--- src/rtl/dual_rail_sweep_pkg.sv ---
// Shared constants and state encoding for the dual-rail truth-table sweeper.
package dual_rail_sweep_pkg;

   localparam int N_VARS = 4;
   localparam int N_VEC  = 16;

   localparam logic [1:0] ST_IDLE   = 2'd0;
   localparam logic [1:0] ST_SETTLE = 2'd1;
   localparam logic [1:0] ST_SAMPLE = 2'd2;
   localparam logic [1:0] ST_DONE   = 2'd3;

   typedef enum logic [1:0] {
      IDLE   = ST_IDLE,
      SETTLE = ST_SETTLE,
      SAMPLE = ST_SAMPLE,
      DONE   = ST_DONE
   } state_t;

endpackage

--- src/rtl/dual_rail_sweep_drv.sv ---
// Vector index register driving four complementary rail pairs (A = MSB, D = LSB).
module dual_rail_drv
   import dual_rail_sweep_pkg::*;
(
   input  logic              clk,
   input  logic              rst_n,
   input  logic              clr,
   input  logic              inc,
   output logic [N_VARS-1:0] idx,
   output logic              a,
   output logic              not_a,
   output logic              b,
   output logic              not_b,
   output logic              c,
   output logic              not_c,
   output logic              d,
   output logic              not_d
);

   logic [N_VARS-1:0] idx_r;

   // Index register: cleared on an accepted start, advanced after each sample.
   always_ff @(posedge clk or negedge rst_n) begin
      if (!rst_n) begin
         idx_r <= 4'd0;
      end else if (clr) begin
         idx_r <= 4'd0;
      end else if (inc) begin
         idx_r <= idx_r + 4'd1;
      end else begin
         idx_r <= idx_r;
      end
   end

   // Complement rails come straight off the same flops, so they stay exact inverses even in reset.
   assign idx   = idx_r;
   assign a     = idx_r[3];
   assign not_a = ~idx_r[3];
   assign b     = idx_r[2];
   assign not_b = ~idx_r[2];
   assign c     = idx_r[1];
   assign not_c = ~idx_r[1];
   assign d     = idx_r[0];
   assign not_d = ~idx_r[0];

endmodule

--- src/rtl/dual_rail_sweep.sv ---
// Sweeps all 16 dual-rail input vectors and captures f_in into a truth table.
// Optional golden-table compare is enabled by defining DUAL_RAIL_SWEEP_CHECK_EN.
module dual_rail_sweep
   import dual_rail_sweep_pkg::*;
#(
   parameter int SETTLE_CYCLES = 2
) (
   input  logic             clk,
   input  logic             rst_n,
   input  logic             start,
   input  logic             f_in,
   output logic             a,
   output logic             not_a,
   output logic             b,
   output logic             not_b,
   output logic             c,
   output logic             not_c,
   output logic             d,
   output logic             not_d,
   output logic             busy,
   output logic             done,
   output logic [N_VEC-1:0] tt,
   output logic [4:0]       ones_cnt
`ifdef DUAL_RAIL_SWEEP_CHECK_EN
   ,
   input  logic [N_VEC-1:0] expected_tt,
   output logic             mismatch
`endif
);

   localparam logic [3:0] SETTLE_LAST = 4'(SETTLE_CYCLES - 1);

   state_t            state_r;
   state_t            state_s;
   logic [3:0]        settle_cnt_r;
   logic [N_VARS-1:0] idx_s;
   logic              accept_s;
   logic              sample_s;
   logic              last_s;
   logic [N_VEC-1:0]  tt_next_s;

   dual_rail_drv u_drv (
      .clk   (clk),
      .rst_n (rst_n),
      .clr   (accept_s),
      .inc   (sample_s & ~last_s),
      .idx   (idx_s),
      .a     (a),
      .not_a (not_a),
      .b     (b),
      .not_b (not_b),
      .c     (c),
      .not_c (not_c),
      .d     (d),
      .not_d (not_d)
   );

   // State register.
   always_ff @(posedge clk or negedge rst_n) begin
      if (!rst_n) begin
         state_r <= IDLE;
      end else begin
         state_r <= state_s;
      end
   end

   // Next-state and control strobes; start is only honoured from IDLE or DONE.
   always_comb begin
      state_s   = state_r;
      accept_s  = 1'b0;
      sample_s  = 1'b0;
      last_s    = 1'b0;
      tt_next_s = tt;
      tt_next_s[idx_s] = f_in;
      case (state_r)
         IDLE, DONE: begin
            if (start) begin
               accept_s = 1'b1;
               state_s  = SETTLE;
            end else begin
               state_s  = state_r;
            end
         end
         SETTLE: begin
            if (settle_cnt_r == SETTLE_LAST) begin
               state_s = SAMPLE;
            end else begin
               state_s = SETTLE;
            end
         end
         SAMPLE: begin
            sample_s = 1'b1;
            if (idx_s == 4'd15) begin
               last_s  = 1'b1;
               state_s = DONE;
            end else begin
               state_s = SETTLE;
            end
         end
         default: begin
            state_s = IDLE;
         end
      endcase
   end

   // Settle counter, table capture, minterm count and status flags.
   always_ff @(posedge clk or negedge rst_n) begin
      if (!rst_n) begin
         settle_cnt_r <= 4'd0;
         tt           <= 16'd0;
         ones_cnt     <= 5'd0;
         busy         <= 1'b0;
         done         <= 1'b0;
      end else if (accept_s) begin
         settle_cnt_r <= 4'd0;
         tt           <= 16'd0;
         ones_cnt     <= 5'd0;
         busy         <= 1'b1;
         done         <= 1'b0;
      end else if (sample_s) begin
         settle_cnt_r <= 4'd0;
         tt           <= tt_next_s;
         ones_cnt     <= ones_cnt + {4'd0, f_in};
         busy         <= ~last_s;
         done         <= last_s;
      end else if (state_r == SETTLE) begin
         settle_cnt_r <= settle_cnt_r + 4'd1;
      end else begin
         settle_cnt_r <= settle_cnt_r;
      end
   end

`ifdef DUAL_RAIL_SWEEP_CHECK_EN
   // Golden compare uses the final table including the bit captured on the last sample.
   always_ff @(posedge clk or negedge rst_n) begin
      if (!rst_n) begin
         mismatch <= 1'b0;
      end else if (accept_s) begin
         mismatch <= 1'b0;
      end else if (sample_s && last_s) begin
         mismatch <= (tt_next_s != expected_tt);
      end else begin
         mismatch <= mismatch;
      end
   end
`endif

endmodule

--- config.mk ---
export PLATFORM = asap7
export DESIGN_NAME = dual_rail_sweep
export DESIGN_NICKNAME = d
export VERILOG_FILES = /design/src/rtl/dual_rail_sweep_pkg.sv /design/src/rtl/dual_rail_sweep_drv.sv /design/src/rtl/dual_rail_sweep.sv
export SDC_FILE = /design/constraint.sdc
export NUM_CORES = 1
export LEC_CHECK = 0
export BUFFER_PORTS_ARGS = -buffer_cell BUFx2_ASAP7_75t_R
export CAP_MARGIN = 0
export CORE_UTILIZATION = 30
export CORNER = TC
export CTS_CLUSTER_DIAMETER = 5
export DETAILED_ROUTE_END_ITERATION = 16
export SETUP_SLACK_MARGIN = 15.0
export SYNTH_ARGS = -nofsm -noshare
export SYNTH_HDL_FRONTEND = slang
export SYNTH_SLANG_ARGS = --single-unit
--- constraint.sdc ---
# times in ps, capacitances in fF
create_clock -name clk -period 330 [get_ports clk]
set_input_delay 16.5 -clock clk [delete_from_list [all_inputs] [get_ports clk]]
set_output_delay 16.5 -clock clk [all_outputs]
set_load 0.5 [all_outputs]
==> impl_metrics.yaml, run 1 <==
global_route:
  grt_max_degree: 34
  grtUsageTotal_pct: 4.791
  grt_pass1_wl_um: 818
  grt_pass1_vias: 1753
  overflow: 0
logic_synthesis:
  avgSynthCellArea_um2: 0.1340
  yosysSeqAreaShare_pct: 47.14
  netlist.area_leader.share_pct: 47.14
  ys_ff_latch: 33
  syn_area_um2: 26.54
  synth_most_common_cell: "INVx1"
  synth-async-reset-ratio_pct: 100.0
  synth.distinct_cells: 24
  yosys_most_used_dff: "DFFASRHQNx1"
  syn-instance-count: 198
  ys.warnings.count: 1
  ys_top_cells_by_count: "INVx1, DFFASRHQNx1, AND3x1"
  yosys.area.top_type: "DFFASRHQNx1"
  synth_area_leaders: "DFFASRHQNx1, AND3x1, INVx1"
detailed_routing:
  dr.pass1.iters: 2
  via_count: 1846
  wl_um: 498
  ant_nets: 0
  drt_iter0_drc: 24
  drc_errors: 0
  via_per_inst: 5.527
  wire_per_inst_um: 1.491
placed_design:
  place_congestion: 0.5046
  dp_hpwl_um: 376.5
  io_buffers: 34
floorplan:
  rows: 34
  dieArea_um2: 130.1
  die_h_um: 11.40
  design.portCount: 35
  die_x_um: 11.40
  start_util_pct: 30.94
  core_area_um2: 85.76
setup_path:
  worst_ep_arrival_time_ps: 326
  ff2ff_setup_slack_ps: 41
  crit_type: "reg2reg"
  cp-start-kind: "register"
  crit_path_end_kind: "register"
  crit_fanout: 9
  r2r_end: "tt[7]$_DFFE_PN0P_"
  critPathRequiredTime_ps: 366
  critPathLaunch: "state_r[0]$_DFFE_PN0P_"
  reg2reg_depth: 6
  r2r_start: "state_r[0]$_DFFE_PN0P_"
power:
  combinationalPowerShare_pct: 37.2
  p_sw_share_pct: 39.44
  pwr-share-seq_pct: 39.3
  power_leakage_uw: 0.02539
  p_int_uw: 186.3
  p_sw_uw: 121.3
  vdd_drop_max_uv: 1856
  clock_power_share_pct: 23.5
  powerDensity_nw_per_um2: 9465
clock_tree:
  htree_levels: 2
  root_buffer: "BUFx2"
  cts_buffer_depth: 2
  cts_sinks: 33
  clk_latency_ps: 51
  clk_pin_slew_ps: 35
  post-cts-setup-buffer-count: 0
  tritoncts: "built"
  cts_buffers: 5
timing:
  finalSetupTns_ps: 0
  final-hold-violation-count: 5
  finalCritPeriodShare_pct: 87.66
  rsz0062_at_grt: "no"
  fin_crit_ps: 289.3
  worst_pin_slew_ps: 147.1
  slew_headroom_pct: 54.04
  clock.fmax_mhz: 3457
  setup_violations: 0
  drv_slew: 0
  hold_ws_ps: -0.6721
  fin_worst_skew_ps: 4.669
status:
  violations: "negative hold slack"
  status: "finished, violations left"
final_layout:
  fin_util_pct: 37.90
  antenna_cells: 0
  seq_area_um2: 12.51
  areaGrowthSynthToFinish_pct: 22.47
  fin_nets: 269
  drive_above_1_share_pct: 31.20
  multi_input_area_um2: 11.11
  fill_cells: 445
worst_hold_path:
  holdCritPathClass: "in2async"
flow_run:
  cap_violations: 0
area by class of cell:
class | instances | share of cell area [%]
Sequential cell | 33 | 38.49
Multi-Input combinational cell | 114 | 34.19
Timing Repair Buffer | 41 | 9.421
Tap cell | 68 | 6.101
Inverter | 37 | 5.159
Tie cell | 33 | 4.441
Clock buffer | 6 | 1.750
Clock inverter | 2 | 0.4486
sequential cells by signal, summed over array words and instances, names as in the netlist:
| signal | flops |
|---|---|
| busy | 1 |
| done | 1 |
| tt | 16 |
| state_r | 2 |
| ones_cnt | 5 |
| u_drv.idx | 4 |
| settle_cnt_r | 4 |
placed cells by master (no fill, tap or decap), types with 7 or more instances in the layout:
cell / synthesis / routed
BUFx2: 8 / 41
INVx1: 36 / 36
DFFASRHQNx1: 33 / 33
TIEHIx1: 1 / 33
AND3x1: 27 / 27
OA21x2: 15 / 15
AO21x1: 13 / 13
AOI21x1: 12 / 12
AND2x2: 8 / 8
NOR2x1: 7 / 7
NAND2x1: 7 / 7
cells by family (layout without fill, tap and decap cells):
family,after synthesis,after routing,synth area share [%]
buffers and inverters,50,86,10.82
and+or+nand+nor,62,62,20.93
AOI/OAI and AO/OA,50,50,19.73
DFF,33,33,47.14
xor gates and xnor gates,2,2,1.209
other,1,33,0.1648
worst max-delay path by stage:
stage,endpoint,slack [ps]
detailed placement,tt[7]$_DFFE_PN0P_,43
floorplan,tt[15]$_DFFE_PN0P_,70
global route,tt[7]$_DFFE_PN0P_,34
CTS,tt[7]$_DFFE_PN0P_,40
global placement,tt[7]$_DFFE_PN0P_,48
finish,tt[7]$_DFFE_PN0P_,41
power groups by stage:
stage | Combinational (uW) | Sequential, uW | Clock, uW
finish | 114 | 121 | 72.3
floorplan | 97.2 | 117 | 0
CTS | 115 | 122 | 73.8
detailed placement | 115 | 124 | 0
global placement | 114 | 124 | 0
global route | 122 | 123 | 76.8
worst max-delay path: stages (launching register included):
cell	delay [ps]
DFFASRHQNx1	103
INVx5	19
OR4x1	44
BUFx3	28
OR3x1	38
NAND2x1	13
OA211x2	28
routing by layer:
metal	wire, um	part of all wire, %	track usage (%)	up-vias
M1	-	-	-	744
M2	210	42	10.83	1017
M3	237	48	9.085	60
M4	28	5.6	1.713	25
M5	21	4.2	1.897	0
M6	0	0	0	0
M7	0	0	0	-
through the flow:
step	total power [uW]	worst slack, ps	hold slack, ps	instances	instance area, um2
2_1_floorplan	213.8	69.80	-4.663	230	27.94
3_3_place_gp	238.4	48.21	48.30	324	31.64
3_5_place_dp	239.0	43.39	48.86	324	31.64
4_1_cts	310.6	40.19	2.253	334	32.50
5_1_grt	321.6	33.90	5.656	334	32.50
6_report	307.6	40.71	-0.6721	334	32.50
timing repair:
item                      CTS  global route
hold endpoints to repair   34             0
resized for setup           0             0
hold buffers                2             0
(Power assumes the default switching activity.)
==> inputs of run 2 (changes only) <==
--- a/config.mk
+++ b/config.mk
@@ -11,6 +11,7 @@
 export CORNER = TC
 export CTS_CLUSTER_DIAMETER = 5
 export DETAILED_ROUTE_END_ITERATION = 16
+export RECOVER_POWER = 100
 export SETUP_SLACK_MARGIN = 15.0
 export SYNTH_ARGS = -nofsm -noshare
 export SYNTH_HDL_FRONTEND = slang
==> impl_metrics.yaml, run 2 (synthesized netlist as in run 1, its figures left out) <==
setup_path:
  crit_type: "reg2reg"
  crit_path_end_kind: "register"
  worst_ep_arrival_time_ps: 331
  cp_top_family: "flip-flops"
  slowest_stage: "DFFASRHQNx1"
  path_cells: "INVx5 -> OR4x1 -> BUFx2 -> OR3x1 -> NAND2x1 -> OA211x2"
  critPathRequiredTime_ps: 366
  crit_fanout: 9
  cp-start-kind: "register"
  cpPeakStageDelay_ps: 103
  critPathBufInv: 2
final_layout:
  antenna_cells: 0
  largest_reg_flops: 16
  fill_cells: 448
  drive_above_1_share_pct: 31.20
  post_layout_nonfiller_instances: 334
  fin_util_pct: 37.84
  reg_top3: "tt x16, ones_cnt x5"
  mostFrequentLayoutCell: "BUFx2"
  areaGrowthSynthToFinish_pct: 22.31
  final_cell_mix: "BUFx2, INVx1, DFFASRHQNx1, TIEHIx1, AND3x1"
  fin_nets: 269
  largest-register: "tt"
timing:
  finalCritPeriodShare_pct: 89.16
  finalSetupTns_ps: 0
  slew_headroom_pct: 54.09
  final-hold-violation-count: 5
  clock.fmax_mhz: 3399
  fin_worst_skew_ps: 4.617
  setup_violations: 0
  rsz0062_at_grt: "no"
  hold_ws_ps: -0.4206
  worst_pin_slew_ps: 146.9
  setup_slack_ps: 35.76
  fin_crit_ps: 294.2
  drv_slew: 0
detailed_routing:
  via_per_inst: 5.557
  dr.pass1.iters: 2
  wl_um: 500
  drc_errors: 0
  via_count: 1856
  ant_nets: 0
  wire_per_inst_um: 1.497
  drt_iter0_drc: 27
placed_design:
  dp_cells: 324
  io_buffers: 34
  place_congestion: 0.5046
  dp_slack_ps: 43.39
  dp_hpwl_um: 376.5
floorplan:
  core_area_um2: 85.76
  die_x_um: 11.40
  start_util_pct: 30.94
  die_h_um: 11.40
  dieArea_um2: 130.1
  rows: 34
  design.portCount: 35
clock_tree:
  cts_sinks: 33
  cts_buffer_depth: 2
  root_buffer: "BUFx2"
  htree_levels: 2
  post-cts-setup-buffer-count: 0
  clk_pin_slew_ps: 35
  clk_latency_ps: 51
  tritoncts: "built"
  cts_buffers: 5
global_route:
  grtUsageTotal_pct: 4.791
  overflow: 0
  grt_max_degree: 34
  grt_pass1_vias: 1753
  grt_pass1_wl_um: 818
power:
  p_sw_uw: 121.4
  clock_power_share_pct: 23.5
  vdd_drop_max_uv: 1856
  pwr-share-seq_pct: 39.4
  p_sw_share_pct: 39.51
  p_int_uw: 185.8
  powerDensity_nw_per_um2: 9464
  combinationalPowerShare_pct: 37.1
  power_leakage_uw: 0.02521
status:
  status: "finished, violations left"
  violations: "negative hold slack"
worst_hold_path:
  holdCritPathClass: "in2async"
flow_run:
  cap_violations: 0
## run 2: timing repair
item / in CTS / in global routing
endpoints found under the hold margin: 34 / 0
gates resized for setup: 0 / 0
hold buffers: 2 / 0
## run 2: through the flow
stage,cell area [um2],power (uW)
floorplan,27.94,213.8
global placement,31.64,238.4
detailed placement,31.64,239.0
CTS,32.50,310.6
global route,32.46,321.0
finish,32.46,307.2
## run 2: layout make-up
type                            instances  area [um2]  area share, %
Sequential cell                        33       12.51          38.54
Clock inverter                          2      0.1458         0.4492
Multi-Input combinational cell        114       11.11          34.23
Tap cell                               68       1.983          6.110
Clock buffer                            6      0.5686          1.752
Timing Repair Buffer                   41       3.018          9.299
Inverter                               37       1.677          5.166
Tie cell                               33       1.443          4.447
## run 2: worst paths after layout
kind,start,endpoint,slack (ps),cells after the start
min reg2reg,done$_DFFE_PN0P_,done$_DFFE_PN0P_,56,1
max in group asynchronous,rst_n,u_drv.idx[2]$_DFFE_PN0P_,296,2
min,rst_n,tt[4]$_DFFE_PN0P_,-0.4,2
min in group clk,start,settle_cnt_r[0]$_DFFE_PN0P_,13,4
max reg2reg,state_r[0]$_DFFE_PN0P_,tt[7]$_DFFE_PN0P_,36,6
max,state_r[0]$_DFFE_PN0P_,tt[7]$_DFFE_PN0P_,36,6
## run 2: power by group through the flow
stage | Sequential [uW] | Combinational, uW | Clock (uW)
3_3_place_gp | 124 | 114 | 0
6_report | 121 | 114 | 72.2
5_1_grt | 123 | 121 | 76.8
4_1_cts | 122 | 115 | 73.8
2_1_floorplan | 117 | 97.2 | 0
3_5_place_dp | 124 | 115 | 0
## run 2: worst register-to-register path, stage by stage, from the launching register on
cell         delay (ps)
DFFASRHQNx1         103
INVx5                20
OR4x1                44
BUFx2                33
OR3x1                40
NAND2x1              13
OA211x2              28
## run 2: routing by layer
layer	global-route usage [%]	wire length, um	vias up
M7	0	0	-
M6	0	0	0
M5	1.897	21	0
M4	1.713	30	25
M3	9.085	234	69
M2	10.83	213	1018
M1	-	-	744
==> inputs of run 3 (changes only) <==
--- a/config.mk
+++ b/config.mk
@@ -6,7 +6,7 @@
 export NUM_CORES = 1
 export LEC_CHECK = 0
 export BUFFER_PORTS_ARGS = -buffer_cell BUFx2_ASAP7_75t_R
-export CAP_MARGIN = 0
+export CAP_MARGIN = 20
 export CORE_UTILIZATION = 30
 export CORNER = TC
 export CTS_CLUSTER_DIAMETER = 5
==> constraint.sdc (replaced) <==
# times in ps, capacitances in fF
create_clock -name clk -period 240 [get_ports clk]
set_input_delay 12 -clock clk [delete_from_list [all_inputs] [get_ports clk]]
set_output_delay 12 -clock clk [all_outputs]
set_load 0.5 [all_outputs]
==> impl_metrics.yaml, run 3 (synthesized netlist as in run 1, its figures left out) <==
floorplan:
  die_x_um: 11.40
  core_area_um2: 85.76
  design.portCount: 35
  dieArea_um2: 130.1
  rows: 34
  die_h_um: 11.40
  start_util_pct: 30.94
power:
  p_sw_uw: 173.3
  p_total_uw: 480.6
  vdd_drop_max_uv: 3221
  power_leakage_uw: 0.03059
  powerDensity_nw_per_um2: 13650
  combinationalPowerShare_pct: 42.2
  pwr-share-seq_pct: 32.7
  p_sw_share_pct: 36.05
  clock_power_share_pct: 25.1
  p_int_uw: 307.3
timing:
  slew_headroom_pct: 59.70
  setup_violations: 3
  finalCritPeriodShare_pct: 101.8
  fin_crit_ps: 244.2
  setup_slack_ps: -4.218
  drv_slew: 0
  final-hold-violation-count: 0
  worst_pin_slew_ps: 128.9
  clock.fmax_mhz: 4095
  rsz0062_at_grt: "yes"
  fin_worst_skew_ps: 4.633
global_route:
  grt_max_degree: 30
  grt_pass1_vias: 1856
  overflow: 0
  grtUsageTotal_pct: 5.100
  grt_pass1_wl_um: 866
setup_path:
  r2r_start: "state_r[0]$_DFFE_PN0P_"
  cpPeakStageDelay_ps: 80
  ff2ff_setup_slack_ps: -4
  r2r_end: "ones_cnt[1]$_DFFE_PN0P_"
  critPathRequiredTime_ps: 274
  slowest_stage: "DFFASRHQNx1"
  critPathLaunch: "state_r[0]$_DFFE_PN0P_"
  worst_ep_arrival_time_ps: 279
  crit_type: "reg2reg"
  cp-start-kind: "register"
  crit_path_end_kind: "register"
  path_cells: "INVx5 -> BUFx2 -> OR4x2 -> BUFx3 -> XNOR2x2 -> AND2x2"
  reg2reg_depth: 6
  crit_fanout: 3
  critPathCapture: "ones_cnt[1]$_DFFE_PN0P_"
worst_hold_path:
  holdCritPathClass: "in2async"
final_layout:
  mostFrequentLayoutCell: "BUFx2"
  drive_above_1_share_pct: 38.70
  antenna_cells: 0
  multi_input_area_um2: 11.28
  largest-register: "tt"
  fill_cells: 474
  final_cell_mix: "BUFx2, INVx1, DFFASRHQNx1, TIEHIx1, AND3x1"
  seq_area_um2: 12.51
  reg_top3: "tt x16, ones_cnt x5"
  fin_nets: 295
  areaGrowthSynthToFinish_pct: 32.64
  largest_reg_flops: 16
detailed_routing:
  drc_errors: 0
  wl_um: 542
  ant_nets: 0
  via_count: 1965
  dr.pass1.iters: 2
  via_per_inst: 5.458
  drt_iter0_drc: 22
  wire_per_inst_um: 1.506
clock_tree:
  cts_sinks: 33
  clk_latency_ps: 51
  cts_buffers: 5
  clk_pin_slew_ps: 33
  root_buffer: "BUFx2"
  cts_buffer_depth: 2
  htree_levels: 2
  tritoncts: "built"
flow_run:
  cap_violations: 0
placed_design:
  place_congestion: 0.5214
  dp_slack_ps: -6.198
  dp_hpwl_um: 404.7
  io_buffers: 34
status:
  violations: "negative setup slack"
  status: "finished, violations left"
[run 3: cell types whose count changed in the layout (fill, tap and decap cells not counted), sizes merged]
cell	before	now
BUF	47	75
INV	39	37
[run 3: worst min-delay path by stage]
stage           from                          end  depth (start not counted)
5_1_grt        rst_n           tt[10]$_DFFE_PN0P_                          3
6_report       rst_n           tt[10]$_DFFE_PN0P_                          3
3_5_place_dp   rst_n  settle_cnt_r[3]$_DFFE_PN0P_                          1
4_1_cts        rst_n           tt[10]$_DFFE_PN0P_                          3
2_1_floorplan  rst_n             busy$_DFFE_PN0P_                          0
3_3_place_gp   rst_n  settle_cnt_r[1]$_DFFE_PN0P_                          1
[run 3: repair_timing]
action,CTS,global route
endpoints found under the setup margin,28,32
resized for setup,6,3
hold endpoints to repair,34,0
setup buffers,4,0
pin swaps,6,2
hold buffers,4,0
[run 3: area by class of cell]
cell class,instances,area share (%)
clock buffer,8,2.610
inverter,37,4.764
multi-input combinational,114,32.06
sequential,33,35.54
tap,68,5.634
tie,33,4.101
timing repair buffer,67,15.29
[run 3: per-stage QoR]
step           setup TNS (ps)  hold slack, ps  utilization, %  instance area, um2  cells
6_report               -11.58           7.445           41.04               35.20    360
3_3_place_gp          -0.3920           44.92           39.07               33.50    344
2_1_floorplan          -37.68          -9.163               -               27.95    230
5_1_grt                -43.10           9.469           41.04               35.20    360
4_1_cts                -5.587           8.758           41.21               35.34    360
3_5_place_dp           -15.04           44.74           39.07               33.50    344
[run 3: critical path, delay by kind of cell, from the launching register on]
kind | cells | cell delay (ps)
XOR/XNOR | 1 | 27
flip-flops | 1 | 80
AND/OR/NAND/NOR | 2 | 64
buffers and inverters | 3 | 55
[run 3: per-layer routing]
metal	track usage (%)	wire (um)
M2	11.06	225
M3	10.24	265
M4	1.713	30
M5	1.897	20
M6	0	0
M7	0	0
[run 3: power by group through the flow]
stage	Clock [uW]	Combinational [uW]	Sequential, uW
final	121	203	157
after CTS	123	209	158
after floorplan	0	135	160
after detailed placement	0	192	162
after global placement	0	191	162
after global routing	127	214	159
